This run uses the ASAP7 PDK with modified .lib files. The gates' delay, capacitance and power values were changed, so the results differ from those of the original ASAP7. The other PDK files (.lef, .gds, wire RC) are unchanged.

[config.mk]
export PLATFORM = asap7
export DESIGN_NAME = ram_arbiter
export DESIGN_NICKNAME = d
export VERILOG_FILES = /design/src/rtl/ram_arbiter.sv
export SDC_FILE = /design/constraint.sdc
export NUM_CORES = 1
export LEC_CHECK = 0
export BUFFER_PORTS_ARGS = -buffer_cell BUFx2_ASAP7_75t_R
export CAP_MARGIN = 10
export CORE_MARGIN = 0.75
export CORE_UTILIZATION = 41
export CORNER = TC
export CTS_CLUSTER_DIAMETER = 10
export DETAILED_ROUTE_END_ITERATION = 7
export GPL_TIMING_DRIVEN = 1
export PLACE_DENSITY = 0.84
export SETUP_SLACK_MARGIN = 30.0
export SLEW_MARGIN = 0
export SYNTH_ARGS = -nofsm -noshare
export SYNTH_HDL_FRONTEND = slang
export SYNTH_SLANG_ARGS = --single-unit
export TC_NLDM_LIB_FILES = /design/modified/asap7sc7p5t_AO_RVT_TT_nldm_211120.lib /design/modified/asap7sc7p5t_INVBUF_RVT_TT_nldm_220122.lib /design/modified/asap7sc7p5t_OA_RVT_TT_nldm_211120.lib /design/modified/asap7sc7p5t_SIMPLE_RVT_TT_nldm_211120.lib /design/modified/asap7sc7p5t_SEQ_RVT_TT_nldm_220123.lib
[constraint.sdc]
# times in ps, capacitances in fF
create_clock -name clk -period 695 [get_ports clk]
set_input_delay 139 -clock clk [delete_from_list [all_inputs] [get_ports clk]]
set_output_delay 139 -clock clk [all_outputs]
set_load 2 [all_outputs]
[src/rtl/ram_arbiter.sv]
// Two-requester arbiter for the single RAM port: 1-cycle arbitration, then owner drives mem_*.
// Owner busy follows mem_busy in ISSUE. The grant is held through a read until its data is acked.
module ram_arbiter #(
    parameter int ADDR_W   = 24,
    parameter int DATA_W   = 16,
    parameter int RR       = 1,
    parameter int HOLD_MAX = 4
) (
    input  logic              clk,
    input  logic              rst_n,
    input  logic [ADDR_W-1:0] r0_addr,
    input  logic [DATA_W-1:0] r0_wr_data,
    input  logic              r0_wr_en,
    input  logic              r0_rd_en,
    output logic              r0_busy,
    output logic              r0_rd_ready,
    input  logic              r0_rd_ack,
    output logic [DATA_W-1:0] r0_rd_data,
    input  logic [ADDR_W-1:0] r1_addr,
    input  logic [DATA_W-1:0] r1_wr_data,
    input  logic              r1_wr_en,
    input  logic              r1_rd_en,
    output logic              r1_busy,
    output logic              r1_rd_ready,
    input  logic              r1_rd_ack,
    output logic [DATA_W-1:0] r1_rd_data,
    output logic [ADDR_W-1:0] mem_addr,
    output logic [DATA_W-1:0] mem_wr_data,
    output logic              mem_wr_en,
    output logic              mem_rd_en,
    input  logic              mem_busy,
    input  logic              mem_rd_ready,
    output logic              mem_rd_ack,
    input  logic [DATA_W-1:0] mem_rd_data,
    output logic [1:0]        grant
);

    localparam int CNT_W = $clog2(HOLD_MAX + 1);
    localparam logic [CNT_W-1:0] HOLD_LIM = CNT_W'(HOLD_MAX);
    localparam logic [CNT_W-1:0] CNT_ONE  = CNT_W'(1);

    typedef enum logic [1:0] {IDLE, ISSUE, RDWAIT} state_t;

    state_t            state_q, state_d;
    logic              owner_q, owner_d;
    logic              last_owner_q, last_owner_d;
    logic [CNT_W-1:0]  hold_cnt_q, hold_cnt_d;

    logic              r0_req, r1_req;
    logic [ADDR_W-1:0] o_addr;
    logic [DATA_W-1:0] o_wr_data;
    logic              o_wr, o_rd, o_ack, o_req;
    logic [CNT_W-1:0]  hold_inc;
    logic              hold_more;

    assign r0_req     = r0_wr_en | r0_rd_en;
    assign r1_req     = r1_wr_en | r1_rd_en;
    assign o_addr     = owner_q ? r1_addr    : r0_addr;
    assign o_wr_data  = owner_q ? r1_wr_data : r0_wr_data;
    assign o_wr       = owner_q ? r1_wr_en   : r0_wr_en;
    assign o_rd       = owner_q ? r1_rd_en   : r0_rd_en;
    assign o_ack      = owner_q ? r1_rd_ack  : r0_rd_ack;
    assign o_req      = o_wr | o_rd;
    assign hold_inc   = hold_cnt_q + CNT_ONE;
    assign hold_more  = hold_inc < HOLD_LIM;
    assign r0_rd_data = mem_rd_data;
    assign r1_rd_data = mem_rd_data;

    always_comb begin
        state_d      = state_q;
        owner_d      = owner_q;
        last_owner_d = last_owner_q;
        hold_cnt_d   = hold_cnt_q;
        grant        = 2'b00;
        mem_addr     = '0;
        mem_wr_data  = '0;
        mem_wr_en    = 1'b0;
        mem_rd_en    = 1'b0;
        mem_rd_ack   = 1'b0;
        r0_busy      = 1'b1;
        r1_busy      = 1'b1;
        r0_rd_ready  = 1'b0;
        r1_rd_ready  = 1'b0;
        case (state_q)
            IDLE: begin
                if (r0_req | r1_req) begin
                    state_d    = ISSUE;
                    hold_cnt_d = '0;
                    if (RR != 0 && r0_req && r1_req) owner_d = ~last_owner_q;
                    else                             owner_d = ~r0_req;
                end
            end
            ISSUE: begin
                grant       = owner_q ? 2'b10 : 2'b01;
                mem_addr    = o_addr;
                mem_wr_data = o_wr_data;
                mem_wr_en   = o_wr;
                // a simultaneous read waits until the write has gone
                mem_rd_en   = o_rd & ~o_wr;
                if (owner_q) r1_busy = mem_busy;
                else         r0_busy = mem_busy;
                if (o_wr && !mem_busy) begin
                    hold_cnt_d = hold_inc;
                    if (!hold_more) begin
                        state_d      = IDLE;
                        last_owner_d = owner_q;
                    end
                end else if (o_rd && !mem_busy) begin
                    state_d = RDWAIT;
                end else if (!o_req) begin
                    state_d      = IDLE;
                    last_owner_d = owner_q;
                end
            end
            RDWAIT: begin
                grant       = owner_q ? 2'b10 : 2'b01;
                mem_addr    = o_addr;
                mem_wr_data = o_wr_data;
                mem_rd_ack  = o_ack & mem_rd_ready;
                if (owner_q) r1_rd_ready = mem_rd_ready;
                else         r0_rd_ready = mem_rd_ready;
                if (o_ack && mem_rd_ready) begin
                    hold_cnt_d = hold_inc;
                    if (hold_more && o_req) begin
                        state_d = ISSUE;
                    end else begin
                        state_d      = IDLE;
                        last_owner_d = owner_q;
                    end
                end
            end
            default: state_d = IDLE;
        endcase
    end

    // last_owner resets to r1 so r0 wins the first contested arbitration
    always_ff @(posedge clk or negedge rst_n) begin
        if (!rst_n) begin
            state_q      <= IDLE;
            owner_q      <= 1'b0;
            last_owner_q <= 1'b1;
            hold_cnt_q   <= '0;
        end else begin
            state_q      <= state_d;
            owner_q      <= owner_d;
            last_owner_q <= last_owner_d;
            hold_cnt_q   <= hold_cnt_d;
        end
    end

endmodule

[asap7_excerpts/config.mk]
# Excerpt of asap7/config.mk
# The design's config.mk overrides what is set with ?=.
export DONT_USE_CELLS          = *x1p*_ASAP7* *xp*_ASAP7*
export DONT_USE_CELLS          += SDF* ICG*
export IO_PLACER_H             ?= M4
export IO_PLACER_V             ?= M5
export MIN_ROUTING_LAYER       ?= M2
export MIN_CLK_ROUTING_LAYER   ?= M4
export MAX_ROUTING_LAYER       ?= M7
[asap7_excerpts/tech.lef]
# Excerpt of asap7/lef/asap7_tech_1x_201209.lef
LAYER M2
  TYPE ROUTING ;
  DIRECTION HORIZONTAL ;
  WIDTH 0.018 ;
  PITCH 0.045 0.036 ;
END M2
LAYER M3
  TYPE ROUTING ;
  DIRECTION VERTICAL ;
  PITCH 0.036 ;
  WIDTH 0.018 ;
END M3
LAYER M4
  TYPE ROUTING ;
  DIRECTION HORIZONTAL ;
  PITCH 0.048 ;
  WIDTH 0.024 ;
END M4
LAYER M5
  TYPE ROUTING ;
  DIRECTION VERTICAL ;
  PITCH 0.048 ;
  WIDTH 0.024 ;
END M5
LAYER M6
  TYPE ROUTING ;
  DIRECTION HORIZONTAL ;
  PITCH 0.064 ;
  WIDTH 0.032 ;
END M6
LAYER M7
  TYPE ROUTING ;
  DIRECTION VERTICAL ;
  PITCH 0.064 ;
  WIDTH 0.032 ;
  TYPE ROUTING ;
  DIRECTION VERTICAL ;
END M7
# Excerpt of asap7/lef/asap7sc7p5t_28_R_1x_220121a.lef
SITE asap7sc7p5t
  CLASS CORE ;
  SIZE 0.054 BY 0.270 ;
END asap7sc7p5t
[asap7_excerpts/setRC.tcl]
# Excerpt of asap7/setRC.tcl
# Resistance in kohm and capacitance in fF, per um of wire. Final timing uses extracted values instead.
set_layer_rc -layer M2 -resistance 4.62311E-02 -capacitance 1.84542E-01
set_layer_rc -layer M3 -resistance 3.63251E-02 -capacitance 1.53955E-01
set_layer_rc -layer M4 -resistance 2.03083E-02 -capacitance 1.89434E-01
set_layer_rc -layer M5 -resistance 1.93005E-02 -capacitance 1.71593E-01
set_layer_rc -layer M6 -resistance 1.18619E-02 -capacitance 1.76146E-01
set_layer_rc -layer M7 -resistance 1.25311E-02 -capacitance 1.47030E-01
set_wire_rc -signal -resistance 3.23151E-02 -capacitance 1.73323E-01
set_wire_rc -clock -resistance 5.13971E-02 -capacitance 1.44549E-01
[asap7_excerpts/modified/cells.lib]
/* Modified .lib (not the original ASAP7 values) */
/* Excerpt of the modified library that the flow read. Cells: for some kinds of gate, the type with
   the most total area after synthesis of run 1. It also covers part of the worst setup path after
   synthesis of run 1. Some of that path's arcs have their delay table, with only the index points
   near the path's slews and loads. Of an arc's conditions, only those that set its delay on the
   path are kept. Further tables are examples, with their first few index points only. Units and
   nominal conditions, the same in each file, are given once. Other cells, attributes and tables are
   omitted. */
/* /design/modified/asap7sc7p5t_AO_RVT_TT_nldm_211120.lib (modified) */
library (asap7sc7p5t_AO_RVT_TT_nldm_211120) {
  delay_model : table_lookup;
  capacitive_load_unit (1,ff);
  leakage_power_unit : "1pW";
  time_unit : "1ps";
  voltage_unit : "1V";
  nom_voltage : 0.7;
  lu_table_template (delay_template_7x7_x1) {
    variable_1 : input_net_transition;
    variable_2 : total_output_net_capacitance;
  }
  power_lut_template (power_template_7x7_x1) {
    variable_1 : input_transition_time;
    variable_2 : total_output_net_capacitance;
  }
  cell (AO21x1_ASAP7_75t_R) {
    area : 0.08748;
    leakage_power () {
      value : 55.8132;
    }
    pin (Y) {
      direction : output;
      function : "(A1 * A2) + (B)";
      internal_power () {
        related_pin : "B";
        when : "(!A1 * !A2)";
        rise_power (power_template_7x7_x1) {
          index_1 ("5, 10");
          index_2 ("0.72, 1.44, 2.88");
          values ( \
            "0.0707504, 0.0735882, 0.0759115", \
            "0.0678384, 0.0705159, 0.0729246" \
          );
        }
      }
    }
    pin (A1) {
      direction : input;
      capacitance : 0.500422;
      rise_capacitance : 0.500422;
      fall_capacitance : 0.492731;
    }
    pin (A2) {
      direction : input;
      capacitance : 0.513018;
      rise_capacitance : 0.513018;
      fall_capacitance : 0.512649;
    }
    pin (B) {
      direction : input;
      capacitance : 0.513663;
      rise_capacitance : 0.508059;
      fall_capacitance : 0.513663;
    }
  }
  cell (AO21x2_ASAP7_75t_R) {
    area : 0.10206;
    pin (Y) {
      direction : output;
      function : "(A1 * A2) + (B)";
      timing () {
        related_pin : "B";
        timing_sense : positive_unate;
        timing_type : combinational;
        when : "(!A1 * A2)";
        cell_fall (delay_template_7x7_x1) {
          index_1 ("5, 10");
          index_2 ("1.44, 2.88, 5.76, 11.52");
          values ( \
            "28.6676, 32.6048, 39.1072, 50.4997", \
            "30.0913, 34.027, 40.5272, 51.9233" \
          );
        }
      }
    }
    pin (A1) {
      direction : input;
      capacitance : 0.500705;
      rise_capacitance : 0.500705;
      fall_capacitance : 0.493889;
    }
    pin (A2) {
      direction : input;
      capacitance : 0.51462;
      rise_capacitance : 0.51462;
      fall_capacitance : 0.514258;
    }
    pin (B) {
      direction : input;
      capacitance : 0.515201;
      rise_capacitance : 0.508685;
      fall_capacitance : 0.515201;
    }
  }
}
/* /design/modified/asap7sc7p5t_INVBUF_RVT_TT_nldm_220122.lib (modified) */
library (asap7sc7p5t_INVBUF_RVT_TT_nldm_211120) {
  lu_table_template (delay_template_7x7_x1) {
    variable_1 : input_net_transition;
    variable_2 : total_output_net_capacitance;
  }
  power_lut_template (power_template_7x7_x1) {
    variable_1 : input_transition_time;
    variable_2 : total_output_net_capacitance;
  }
  cell (BUFx2_ASAP7_75t_R) {
    area : 0.0729;
    leakage_power () {
      value : 102.319;
    }
    pin (Y) {
      direction : output;
      function : "A";
      timing () {
        related_pin : "A";
        timing_sense : positive_unate;
        timing_type : combinational;
        cell_rise (delay_template_7x7_x1) {
          index_1 ("5, 10");
          index_2 ("1.44, 2.88");
          values ( \
            "13.1971, 15.7809", \
            "14.5824, 17.1119" \
          );
        }
      }
      internal_power () {
        related_pin : "A";
        rise_power (power_template_7x7_x1) {
          index_1 ("5, 10");
          index_2 ("1.44, 2.88, 5.76");
          values ( \
            "0.158152, 0.165715, 0.172544", \
            "0.154835, 0.16177, 0.169504" \
          );
        }
      }
    }
    pin (A) {
      direction : input;
      capacitance : 0.42208;
      rise_capacitance : 0.42208;
      fall_capacitance : 0.422042;
    }
  }
  cell (INVx1_ASAP7_75t_R) {
    area : 0.04374;
    leakage_power () {
      value : 34.2764;
    }
    pin (Y) {
      direction : output;
      function : "!A";
      timing () {
        related_pin : "A";
        timing_sense : negative_unate;
        timing_type : combinational;
        cell_rise (delay_template_7x7_x1) {
          index_1 ("10, 20, 40");
          index_2 ("1.44, 2.88");
          values ( \
            "8.01497, 11.9459", \
            "10.5353, 14.6036", \
            "14.282, 19.4829" \
          );
        }
      }
    }
    pin (A) {
      direction : input;
      capacitance : 0.632327;
      rise_capacitance : 0.632327;
      fall_capacitance : 0.63204;
    }
  }
}
/* /design/modified/asap7sc7p5t_OA_RVT_TT_nldm_211120.lib (modified) */
library (asap7sc7p5t_OA_RVT_TT_nldm_211120) {
  lu_table_template (delay_template_7x7_x1) {
    variable_1 : input_net_transition;
    variable_2 : total_output_net_capacitance;
  }
  cell (OAI21x1_ASAP7_75t_R) {
    area : 0.11664;
    leakage_power () {
      value : 58.8357;
    }
    pin (Y) {
      direction : output;
      function : "(!A1 * !A2) + (!B)";
      timing () {
        related_pin : "A1";
        timing_sense : negative_unate;
        timing_type : combinational;
        cell_rise (delay_template_7x7_x1) {
          index_1 ("5, 10, 20");
          index_2 ("0.72, 1.44");
          values ( \
            "7.54207, 9.62242", \
            "8.64948, 10.7507", \
            "10.9465, 13.1568" \
          );
        }
      }
    }
    pin (A1) {
      direction : input;
      capacitance : 1.0679;
      rise_capacitance : 1.0679;
      fall_capacitance : 1.05317;
    }
    pin (A2) {
      direction : input;
      capacitance : 0.914397;
      rise_capacitance : 0.914397;
      fall_capacitance : 0.914325;
    }
    pin (B) {
      direction : input;
      capacitance : 1.20066;
      rise_capacitance : 1.19861;
      fall_capacitance : 1.20066;
    }
  }
}
/* /design/modified/asap7sc7p5t_SIMPLE_RVT_TT_nldm_211120.lib (modified) */
library (asap7sc7p5t_SIMPLE_RVT_TT_nldm_211120) {
  lu_table_template (delay_template_7x7_x1) {
    variable_1 : input_net_transition;
    variable_2 : total_output_net_capacitance;
  }
  power_lut_template (power_template_7x7_x1) {
    variable_1 : input_transition_time;
    variable_2 : total_output_net_capacitance;
  }
  cell (AND2x2_ASAP7_75t_R) {
    area : 0.08748;
    leakage_power () {
      value : 59.9144;
    }
    pin (Y) {
      direction : output;
      function : "(A * B)";
      timing () {
        related_pin : "B";
        timing_sense : positive_unate;
        timing_type : combinational;
        cell_fall (delay_template_7x7_x1) {
          index_1 ("5, 10, 20");
          index_2 ("1.44, 2.88, 5.76");
          values ( \
            "18.0572, 20.997, 26.03", \
            "19.663, 22.619, 27.6493", \
            "23.1539, 26.0907, 31.1348" \
          );
        }
      }
      internal_power () {
        related_pin : "B";
        rise_power (power_template_7x7_x1) {
          index_1 ("5, 10");
          index_2 ("1.44, 2.88, 5.76");
          values ( \
            "0.0910504, 0.0951725, 0.0993933", \
            "0.0892918, 0.0933686, 0.0976862" \
          );
        }
      }
    }
    pin (A) {
      direction : input;
      capacitance : 0.454326;
      rise_capacitance : 0.454326;
      fall_capacitance : 0.441897;
    }
    pin (B) {
      direction : input;
      capacitance : 0.494743;
      rise_capacitance : 0.494463;
      fall_capacitance : 0.494743;
    }
  }
  cell (NAND2x1_ASAP7_75t_R) {
    area : 0.08748;
    leakage_power () {
      value : 52.9166;
    }
    pin (Y) {
      direction : output;
      function : "(!A) + (!B)";
      timing () {
        related_pin : "A";
        timing_sense : negative_unate;
        timing_type : combinational;
        cell_rise (delay_template_7x7_x1) {
          index_1 ("5, 10, 20");
          index_2 ("0.72, 1.44, 2.88");
          values ( \
            "9.75447, 12.5408, 17.9754", \
            "11.3669, 14.2448, 19.6612", \
            "14.8057, 17.6292, 23.1128" \
          );
        }
      }
    }
    pin (A) {
      direction : input;
      capacitance : 0.722834;
      rise_capacitance : 0.722834;
      fall_capacitance : 0.696399;
    }
    pin (B) {
      direction : input;
      capacitance : 0.722942;
      rise_capacitance : 0.721855;
      fall_capacitance : 0.722942;
    }
  }
  cell (NOR2x1_ASAP7_75t_R) {
    area : 0.08748;
    leakage_power () {
      value : 40.2108;
    }
    pin (Y) {
      direction : output;
      function : "(!A * !B)";
      timing () {
        related_pin : "A";
        timing_sense : negative_unate;
        timing_type : combinational;
        cell_rise (delay_template_7x7_x1) {
          index_1 ("5, 10");
          index_2 ("0.72, 1.44");
          values ( \
            "9.21118, 11.9957", \
            "10.7035, 13.51" \
          );
        }
      }
    }
    pin (A) {
      direction : input;
      capacitance : 0.851156;
      rise_capacitance : 0.819182;
      fall_capacitance : 0.851156;
    }
    pin (B) {
      direction : input;
      capacitance : 0.864603;
      rise_capacitance : 0.864603;
      fall_capacitance : 0.862503;
    }
  }
  cell (OR4x1_ASAP7_75t_R) {
    area : 0.10206;
    leakage_power () {
      value : 63.0671;
    }
    pin (Y) {
      direction : output;
      function : "(A) + (B) + (C) + (D)";
      timing () {
        related_pin : "C";
        timing_sense : positive_unate;
        timing_type : combinational;
        cell_fall (delay_template_7x7_x1) {
          index_1 ("10, 20, 40");
          index_2 ("0.72, 1.44");
          values ( \
            "28.8772, 32.0524", \
            "30.4541, 33.6411", \
            "33.4636, 36.6403" \
          );
        }
      }
    }
    pin (A) {
      direction : input;
      capacitance : 0.572328;
      rise_capacitance : 0.572328;
      fall_capacitance : 0.568798;
    }
    pin (B) {
      direction : input;
      capacitance : 0.529781;
      rise_capacitance : 0.519431;
      fall_capacitance : 0.529781;
    }
    pin (C) {
      direction : input;
      capacitance : 0.525866;
      rise_capacitance : 0.515548;
      fall_capacitance : 0.525866;
    }
    pin (D) {
      direction : input;
      capacitance : 0.544543;
      rise_capacitance : 0.5326;
      fall_capacitance : 0.544543;
    }
  }
  cell (TIEHIx1_ASAP7_75t_R) {
    area : 0.04374;
    leakage_power () {
      value : 0.47349;
    }
    pin (H) {
      direction : output;
      function : "1";
    }
  }
  cell (XNOR2x2_ASAP7_75t_R) {
    area : 0.16038;
    leakage_power () {
      value : 118.269;
    }
    pin (Y) {
      direction : output;
      function : "(A * B) + (!A * !B)";
      timing () {
        related_pin : "A";
        timing_sense : positive_unate;
        timing_type : combinational;
        when : "B";
        cell_rise (delay_template_7x7_x1) {
          index_1 ("5, 10, 20");
          index_2 ("1.44, 2.88, 5.76");
          values ( \
            "15.194, 17.7582, 22.1617", \
            "15.9951, 18.559, 22.9634", \
            "17.5549, 20.1103, 24.4984" \
          );
        }
      }
    }
    pin (A) {
      direction : input;
      capacitance : 0.81703;
      rise_capacitance : 0.81345;
      fall_capacitance : 0.81703;
    }
    pin (B) {
      direction : input;
      capacitance : 0.789892;
      rise_capacitance : 0.789892;
      fall_capacitance : 0.702047;
    }
  }
}
/* /design/modified/asap7sc7p5t_SEQ_RVT_TT_nldm_220123.lib (modified) */
library (asap7sc7p5t_SEQ_RVT_TT_nldm_220123) {
  lu_table_template (delay_template_7x7) {
    variable_1 : input_net_transition;
    variable_2 : total_output_net_capacitance;
  }
  cell (DFFASRHQNx1_ASAP7_75t_R) {
    area : 0.37908;
    leakage_power () {
      value : 126.964;
    }
    pin (QN) {
      direction : output;
      function : "IQN";
      timing () {
        related_pin : "CLK";
        timing_sense : non_unate;
        timing_type : rising_edge;
        cell_rise (delay_template_7x7) {
          index_1 ("5, 10");
          index_2 ("0.72, 1.44, 2.88");
          values ( \
            "51.286, 56.4726, 65.0016", \
            "53.0107, 58.1956, 66.7304" \
          );
        }
      }
    }
    pin (CLK) {
      direction : input;
      capacitance : 0.462899;
      rise_capacitance : 0.462899;
      fall_capacitance : 0.461096;
    }
    pin (D) {
      direction : input;
      capacitance : 0.561679;
      rise_capacitance : 0.561679;
      fall_capacitance : 0.558755;
    }
    pin (RESETN) {
      direction : input;
      capacitance : 0.73979;
      rise_capacitance : 0.73979;
      fall_capacitance : 0.737324;
    }
    pin (SETN) {
      direction : input;
      capacitance : 1.07945;
      rise_capacitance : 1.07724;
      fall_capacitance : 1.07945;
    }
    ff (IQN,IQNN) {
      clear : "!SETN";
      clocked_on : "CLK";
      next_state : "!D";
      preset : "!RESETN";
    }
  }
}
Results with the modified .lib:
# The excerpt's cells in the synthesized netlist of run 1
[synth_cell_usage]
columns = ["cell_type", "count", "area_um2"]
rows = [
  ["AND2x2", 93, 8.136],
  ["AO21x1", 43, 3.762],
  ["BUFx2", 47, 3.426],
  ["DFFASRHQNx1", 7, 2.654],
  ["AO21x2", 4, 0.408],
  ["INVx1", 9, 0.394],
  ["NAND2x1", 4, 0.350],
  ["NOR2x1", 4, 0.350],
  ["OAI21x1", 2, 0.233],
  ["OR4x1", 2, 0.204],
  ["XNOR2x2", 1, 0.160],
  ["TIEHIx1", 1, 0.044],
  ["other types (14)", 27, 3.003],
  ["all cells", 244, 23.124],
]

# Worst setup path after synthesis of run 1, arc by arc
# Ideal clock, no wire load.
[synth_launch]
path_type = "input-to-output"
input_arrival_ps = 139.0
[synth_arcs]
columns = ["cell_type", "pins", "edge_in_out", "in_slew_ps", "fanout", "output_load_fF", "cell_delay_ps"]
rows = [
  ["AND2x2", "B->Y", "fall->fall", 0.0, 1, 0.52, 14.6],
  ["AO21x2", "B->Y", "fall->fall", 7.8, 6, 3.38, 34.5],
  ["OR4x1", "C->Y", "fall->fall", 20.1, 1, 0.63, 30.1],
  ["INVx1", "A->Y", "fall->rise", 10.5, 2, 2.40, 10.8],
]
[synth_capture]
arrival_time_ps = 228.9
t_required_ps = 556.0
slack_ps = 327.1

Results with the modified .lib:
==> results of run 1 <==
[per-stage QoR]
| step | power, uW | hold WS (ps) | instances | util [%] |
|---|---|---|---|---|
| floorplan | 175 | 61.0 | 250 | - |
| global placement | 215 | 65.4 | 392 | 57.6 |
| detailed placement | 217 | 67.0 | 392 | 57.6 |
| CTS | 227 | 66.6 | 396 | 58.1 |
| global route | 238 | 68.3 | 396 | 58.1 |
| finish | 225 | 66.0 | 396 | 58.1 |
[power by group]
part           internal, uW  total, uW  switching [uW]
registers              10.6       21.3            10.7
clock network          5.87       9.93            4.06
logic                  90.6        194             103
total                   107        225             118
[path summary, 6_finish.rpt]
| check | to | slack (ps) | depth (start not counted) |
|---|---|---|---|
| max | mem_rd_en | 212 | 6 |
| min | owner_q | 66 | 2 |
| max reg2reg | state_q[0] | 326 | 6 |
| min reg2reg | owner_q | 66 | 2 |
| max in group asynchronous | last_owner_q | 568 | 1 |
| min in group asynchronous | state_q[1] | 102 | 1 |
[cell usage in the layout (no fill, tap or decap), drive strengths merged]
cell type and instances:
BUF 143, AND2 93, AO21 47, INV 10, AND3 7, DFFASRHQN 7
TIEHI 7, NAND2 4, NOR2 4, AO221 3, OR2 2, OR4 2
AO32 2, OAI21 2, AOI22 2, AOI21 1, OA211 1, XNOR2 1
NOR3 1, OA21 1, OAI22 1, AO22 1
[registers in the layout, summed over array words and instances, names as in the netlist]
| name | cells |
|---|---|
| state_q | 2 |
| owner_q | 1 |
| last_owner_q | 1 |
| hold_cnt_q | 3 |
[kinds of logic (layout without fill, tap and decap cells)]
kind of cell              Yosys count  in the layout  share of synthesized area (%)
AOI/OAI and AO/OA                  61             61                           25.9
xor gates and xnor gates            1              1                          0.694
buffers and inverters              61            153                           18.5
DFF                                 7              7                           11.5
other                               1              7                          0.189
and+or+nand+nor                   113            113                           43.2
[worst max-delay path, stage by stage, from the launching register on]
cell	delay [ps]
DFFASRHQNx1	114
BUFx3	46
INVx2	38
AO21x2	58
OR4x1	31
INVx1	7
BUFx2	15
[cell type report]
cell class	instances	area, um2	area share, %
multi-input combinational	175	16.1	51.1
tie	7	0.306	0.970
clock buffer	4	0.306	0.970
sequential	7	2.65	8.40
tap	54	1.57	4.99
inverter	10	0.452	1.43
timing repair buffer	139	10.1	32.1
[layer usage]
metal  track usage [%]  up-vias  wire length (um)
M1                   -      946                 -
M2                17.3     1063               188
M3                17.4      190               253
M4                4.12      107                95
M5                5.03       21                65
M6               0.681        0                 3
M7                   0        -                 0
==> impl_metrics.prom, run 1 <==
# TYPE chip_impl_metric gauge
chip_impl_metric{name="grt_start_max_net_pins",unit=""} 48
chip_impl_metric{name="die_width",unit="um"} 9.01
chip_impl_metric{name="relSlewSlack",unit="%"} 56.1
chip_impl_info{name="critical_path.reg2reg.startpoint",value="owner_q"} 1
chip_impl_info{name="clock_tree_from_tritoncts",value="built"} 1
chip_impl_info{name="critical_path_startpoint_category",value="register"} 1
chip_impl_info{name="outcome",value="completed"} 1
chip_impl_metric{name="post-cts-setup-buffer-count",unit=""} 0
chip_impl_metric{name="ioPinCount",unit=""} 187
chip_impl_metric{name="nFillCells",unit=""} 337
chip_impl_info{name="yosys_most_used_dff",value="DFFASRHQNx1"} 1
chip_impl_metric{name="grt_first_pass_wirelength",unit="um"} 950
chip_impl_metric{name="place_worst_setup_slack",unit="ps"} 238
chip_impl_metric{name="post-route-min-period",unit="ps"} 483
chip_impl_info{name="worst_hold_path_type",value="register to register"} 1
chip_impl_metric{name="number_of_buffers_added_to_fix_hold_violations_after_cts",unit=""} 0
chip_impl_metric{name="route.antenna.remaining_nets",unit=""} 0
chip_impl_metric{name="drive_above_1_share",unit="%"} 72.2
chip_impl_metric{name="cts_max_path_buffers",unit=""} 2
chip_impl_info{name="kind_of_critical_path",value="register to output pin"} 1
chip_impl_info{name="synth.most_common_cell",value="AND2x2"} 1
chip_impl_metric{name="detail_route.drc_violations",unit=""} 0
chip_impl_metric{name="cts_repair_resize_count",unit=""} 0
chip_impl_metric{name="die_outline_area",unit="um2"} 81.2
chip_impl_metric{name="cts-buffers-inserted",unit=""} 3
chip_impl_info{name="cell_type_contributing_the_most_total_cell_area_after_synthesis",value="AND2x2"} 1
chip_impl_metric{name="synth.yosys.warnings",unit=""} 1
chip_impl_metric{name="grt_pass1_vias",unit=""} 2362
chip_impl_metric{name="final_design_area_no_fill",unit="um2"} 31.6
chip_impl_metric{name="grt.overflow.total",unit=""} 0
chip_impl_metric{name="setup_viol",unit=""} 0
chip_impl_metric{name="wire_per_inst",unit="um"} 1.53
chip_impl_info{name="setup.worst_path.end_class",value="output pin"} 1
chip_impl_metric{name="vias",unit=""} 2327
chip_impl_metric{name="tightest_slew",unit="ps"} 140
chip_impl_metric{name="clock_latency",unit="ps"} 27
chip_impl_info{name="startpoint",value="owner_q"} 1
chip_impl_metric{name="dpl_cell_area",unit="um2"} 31.3
chip_impl_metric{name="fin_worst_skew",unit="ps"} 1.24
chip_impl_metric{name="final_min_period_over_clock_period",unit="%"} 69.6
chip_impl_metric{name="floorplan.initialDensity",unit="%"} 42.6
chip_impl_metric{name="synth_largest_type_area_fraction",unit="%"} 35.2
chip_impl_metric{name="final-hold-violation-count",unit=""} 0
chip_impl_metric{name="input_output_buffers",unit=""} 138
chip_impl_metric{name="finalWeightedCongestion",unit=""} 0.538
chip_impl_metric{name="avgViaCountPerCell",unit=""} 5.88
chip_impl_metric{name="syn_to_final_growth",unit="%"} 36.6
chip_impl_metric{name="max_clock_freq",unit="MHz"} 2070
chip_impl_metric{name="initial_drc_count",unit=""} 34
chip_impl_metric{name="path_max_fanout",unit=""} 47
chip_impl_metric{name="worst_setup_hold_path_clk_slew",unit="ps"} 11
chip_impl_metric{name="required",unit="ps"} 556
chip_impl_metric{name="synth.cell_area",unit="um2"} 23.1
chip_impl_info{name="hold_path.startpoint",value="last_owner_q"} 1
chip_impl_metric{name="floorplan.rows",unit=""} 27
chip_impl_metric{name="chipHeight",unit="um"} 9.01
chip_impl_metric{name="number_of_standard_cells_after_synthesis",unit=""} 244
chip_impl_info{name="netlist_top_cells_area",value="AND2x2 (35%), AO21x1 (16%), BUFx2 (15%)"} 1
chip_impl_metric{name="static-leakage-power",unit="uW"} 0.0155
chip_impl_metric{name="synthesis.area_per_instance",unit="um2"} 0.0948
chip_impl_metric{name="post-dp-hpwl",unit="um"} 509
chip_impl_metric{name="htree_levels",unit=""} 1
chip_impl_metric{name="cts.sinks",unit=""} 7
chip_impl_info{name="synth.top_cells.by_count",value="AND2x2 (93), BUFx2 (47), AO21x1 (43), INVx1 (9)"} 1
chip_impl_metric{name="max_cap_viol_count",unit=""} 0
chip_impl_info{name="clock_tree.root_cell",value="BUFx2"} 1
chip_impl_metric{name="max-vdd-ir-drop",unit="uV"} 1460
chip_impl_metric{name="nets",unit=""} 449
chip_impl_metric{name="setup_slack",unit="ps"} 212
chip_impl_metric{name="grt.total_usage",unit="%"} 9.01
chip_impl_info{name="unrepaired_setup_endpoints_after_global_routing",value="false"} 1
chip_impl_metric{name="ys_types",unit=""} 26
chip_impl_metric{name="yosys_register_bits",unit=""} 7
chip_impl_metric{name="power_density",unit="mW/mm2"} 7130
chip_impl_metric{name="overall_routed_net_length",unit="um"} 606
chip_impl_metric{name="antenna_cells",unit=""} 0
chip_impl_metric{name="setup_tns",unit="ps"} 0
chip_impl_metric{name="seq_total_area_yosys",unit="%"} 11.5
chip_impl_metric{name="report.final.slew_viol_count",unit=""} 0
chip_impl_metric{name="core_area",unit="um2"} 54.3
chip_impl_metric{name="drt_first_pass_iters",unit=""} 4
chip_impl_metric{name="synth_async_sr_flop_share",unit="%"} 100
chip_impl_metric{name="worst_ep_arrival_time",unit="ps"} 344
Power figures use the tool's default switching activity.
==> inputs of run 2 (changes only) <==
--- a/config.mk
+++ b/config.mk
@@ -8,12 +8,12 @@
 export BUFFER_PORTS_ARGS = -buffer_cell BUFx2_ASAP7_75t_R
 export CAP_MARGIN = 10
 export CORE_MARGIN = 0.75
-export CORE_UTILIZATION = 41
+export CORE_UTILIZATION = 35
 export CORNER = TC
 export CTS_CLUSTER_DIAMETER = 10
 export DETAILED_ROUTE_END_ITERATION = 7
 export GPL_TIMING_DRIVEN = 1
-export PLACE_DENSITY = 0.84
+export PLACE_DENSITY = 0.76
 export SETUP_SLACK_MARGIN = 30.0
 export SLEW_MARGIN = 0
 export SYNTH_ARGS = -nofsm -noshare
==> constraint.sdc (replaced) <==
# times in ps, capacitances in fF
create_clock -name clk -period 390 [get_ports clk]
set_input_delay 78 -clock clk [delete_from_list [all_inputs] [get_ports clk]]
set_output_delay 78 -clock clk [all_outputs]
set_load 2 [all_outputs]
Results with the modified .lib:
==> run 2 against run 1 <==
  * Largest power group unchanged
  * Clock power is 85% higher
  * Critical path type unchanged
  * Critical path depth down 1
  * Sequential share of layout area down 0.077 points
  * First-iteration DRC count is 53% higher
  * Clock skew fell by 0.068 ps
  * Routed wire length is 3.1% higher
  * Non-clock buffer count increased by 2
==> impl_metrics.prom, run 2 (synthesized netlist as in run 1, its figures left out) <==
# TYPE chip_impl_metric gauge
chip_impl_metric{name="max_cap_viol_count",unit=""} 0
chip_impl_metric{name="post-dp-hpwl",unit="um"} 529
chip_impl_metric{name="core_area",unit="um2"} 63.4
chip_impl_metric{name="final-hold-violation-count",unit=""} 0
chip_impl_metric{name="syn_to_final_growth",unit="%"} 37.8
chip_impl_metric{name="finalWeightedCongestion",unit=""} 0.546
chip_impl_metric{name="nFillCells",unit=""} 356
chip_impl_metric{name="grt.total_usage",unit="%"} 7.92
chip_impl_metric{name="drive_above_1_share",unit="%"} 72.4
chip_impl_info{name="kind_of_critical_path",value="register to output pin"} 1
chip_impl_info{name="worst_hold_path_type",value="input port to async pin"} 1
chip_impl_metric{name="cts.sinks",unit=""} 7
chip_impl_metric{name="post-route-min-period",unit="ps"} 343
chip_impl_metric{name="worst_ep_arrival_time",unit="ps"} 265
chip_impl_info{name="outcome",value="completed"} 1
chip_impl_metric{name="cts_max_path_buffers",unit=""} 2
chip_impl_info{name="clock_tree.root_cell",value="BUFx2"} 1
chip_impl_metric{name="max_clock_freq",unit="MHz"} 2920
chip_impl_metric{name="input_output_buffers",unit=""} 138
chip_impl_metric{name="grt.overflow.total",unit=""} 0
chip_impl_info{name="final_cell_mix",value="BUFx2 (141), AND2x2 (93), AO21x1 (43)"} 1
chip_impl_metric{name="relSlewSlack",unit="%"} 65.6
chip_impl_metric{name="max-vdd-ir-drop",unit="uV"} 2770
chip_impl_metric{name="timing.reg2reg.worst_path_depth",unit=""} 6
chip_impl_metric{name="overall_routed_net_length",unit="um"} 625
chip_impl_metric{name="chipHeight",unit="um"} 9.63
chip_impl_info{name="reg.largest.list",value="hold_cnt_q: 3 flops, state_q: 2 flops"} 1
chip_impl_metric{name="floorplan.rows",unit=""} 29
chip_impl_info{name="critical_path_startpoint_category",value="register"} 1
chip_impl_metric{name="nets",unit=""} 451
chip_impl_metric{name="setup_viol",unit=""} 0
chip_impl_metric{name="drt_first_pass_iters",unit=""} 2
chip_impl_metric{name="floorplan.initialDensity",unit="%"} 36.5
chip_impl_metric{name="avgViaCountPerCell",unit=""} 5.79
chip_impl_metric{name="final_min_period_over_clock_period",unit="%"} 87.9
chip_impl_metric{name="vias",unit=""} 2329
chip_impl_metric{name="report.final.slew_viol_count",unit=""} 0
chip_impl_metric{name="power",unit="uW"} 406
chip_impl_info{name="mostFrequentLayoutCell",value="BUFx2"} 1
chip_impl_metric{name="setup_tns",unit="ps"} 0
chip_impl_metric{name="path_max_fanout",unit=""} 44
chip_impl_metric{name="wire_per_inst",unit="um"} 1.55
chip_impl_metric{name="static-leakage-power",unit="uW"} 0.0157
chip_impl_metric{name="cts-buffers-inserted",unit=""} 3
chip_impl_metric{name="tightest_slew",unit="ps"} 110
chip_impl_metric{name="die_width",unit="um"} 9.63
chip_impl_metric{name="ioPinCount",unit=""} 187
chip_impl_metric{name="grt_pass1_vias",unit=""} 2293
chip_impl_metric{name="flip_flop_count_of_the_largest_register_after_layout",unit=""} 3
chip_impl_metric{name="htree_levels",unit=""} 1
chip_impl_metric{name="fin_worst_skew",unit="ps"} 1.17
chip_impl_metric{name="grt_start_max_net_pins",unit=""} 45
chip_impl_metric{name="die_outline_area",unit="um2"} 92.7
chip_impl_metric{name="post-cts-setup-buffer-count",unit=""} 0
chip_impl_metric{name="worst_setup_hold_path_clk_slew",unit="ps"} 12
chip_impl_metric{name="power_density",unit="mW/mm2"} 12700
chip_impl_metric{name="clock_latency",unit="ps"} 28
chip_impl_metric{name="grt_first_pass_wirelength",unit="um"} 955
chip_impl_info{name="registers.top_by_ff_count",value="hold_cnt_q"} 1
chip_impl_info{name="clock_tree_from_tritoncts",value="built"} 1
chip_impl_info{name="unrepaired_setup_endpoints_after_global_routing",value="false"} 1
chip_impl_metric{name="route.antenna.remaining_nets",unit=""} 0
chip_impl_metric{name="detail_route.drc_violations",unit=""} 0
chip_impl_info{name="setup.worst_path.end_class",value="output pin"} 1
chip_impl_metric{name="antenna_cells",unit=""} 0
chip_impl_metric{name="initial_drc_count",unit=""} 52
chip_impl_metric{name="number_of_buffers_added_to_fix_hold_violations_after_cts",unit=""} 0
chip_impl_metric{name="cts_repair_resize_count",unit=""} 0
chip_impl_metric{name="required",unit="ps"} 312
-- run 2: changes by cell type in the layout (fill, tap and decap cells not counted) --
cell and delta:
BUFx3 +2
-- run 2: report_power, final --
part	internal (uW)	switching (uW)	leakage (uW)
registers	18.9	11.3	0.000496
clock network	10.5	7.93	0.000230
logic	164	193	0.0150
total	194	212	0.0157
-- run 2: metrics by stage --
| step | cells | setup slack (ps) | instance area [um2] | util [%] | hold WS (ps) |
|---|---|---|---|---|---|
| 3_3_place_gp | 398 | 87.7 | 31.6 | 49.8 | 64.5 |
| 3_5_place_dp | 398 | 84.5 | 31.6 | 49.8 | 65.5 |
| 4_1_cts | 402 | 51.7 | 31.9 | 50.3 | 41.6 |
| 2_1_floorplan | 250 | 127 | 23.4 | - | 51.3 |
| 6_report | 402 | 47.2 | 31.9 | 50.3 | 41.4 |
| 5_1_grt | 402 | 36.7 | 31.9 | 50.3 | 40.0 |
-- run 2: final cells by class --
type	instances	area (um2)	area share [%]
multi-input combinational	175	16.1	50.6
clock buffer	4	0.306	0.961
inverter	10	0.452	1.42
tie	7	0.306	0.961
tap	58	1.69	5.31
timing repair buffer	141	10.3	32.4
sequential	7	2.65	8.33
-- run 2: final timing paths --
kind / start / to / slack, ps
max: state_q[0] / mem_addr[17] / 47
min: rst_n / hold_cnt_q[0] / 41
max reg2reg: owner_q / state_q[0] / 115
min reg2reg: last_owner_q / owner_q / 64
max in group asynchronous: rst_n / last_owner_q / 323
min in group clk: last_owner_q / owner_q / 64
-- run 2: per-layer routing --
layer / wire length [um] / up-vias / GRT usage [%]
M5: 71 / 8 / 5.07
M4: 105 / 122 / 3.18
M6: 0 / 0 / 0.148
M3: 259 / 182 / 15.7
M7: 0 / - / 0
M2: 188 / 1067 / 14.8
M1: - / 950 / -
-- run 2: critical path, stage by stage, from the launching register on --
cell         delay [ps]
DFFASRHQNx1          78
INVx1                17
AND2x2               26
OR2x2                44
AND2x2               39
BUFx2                17
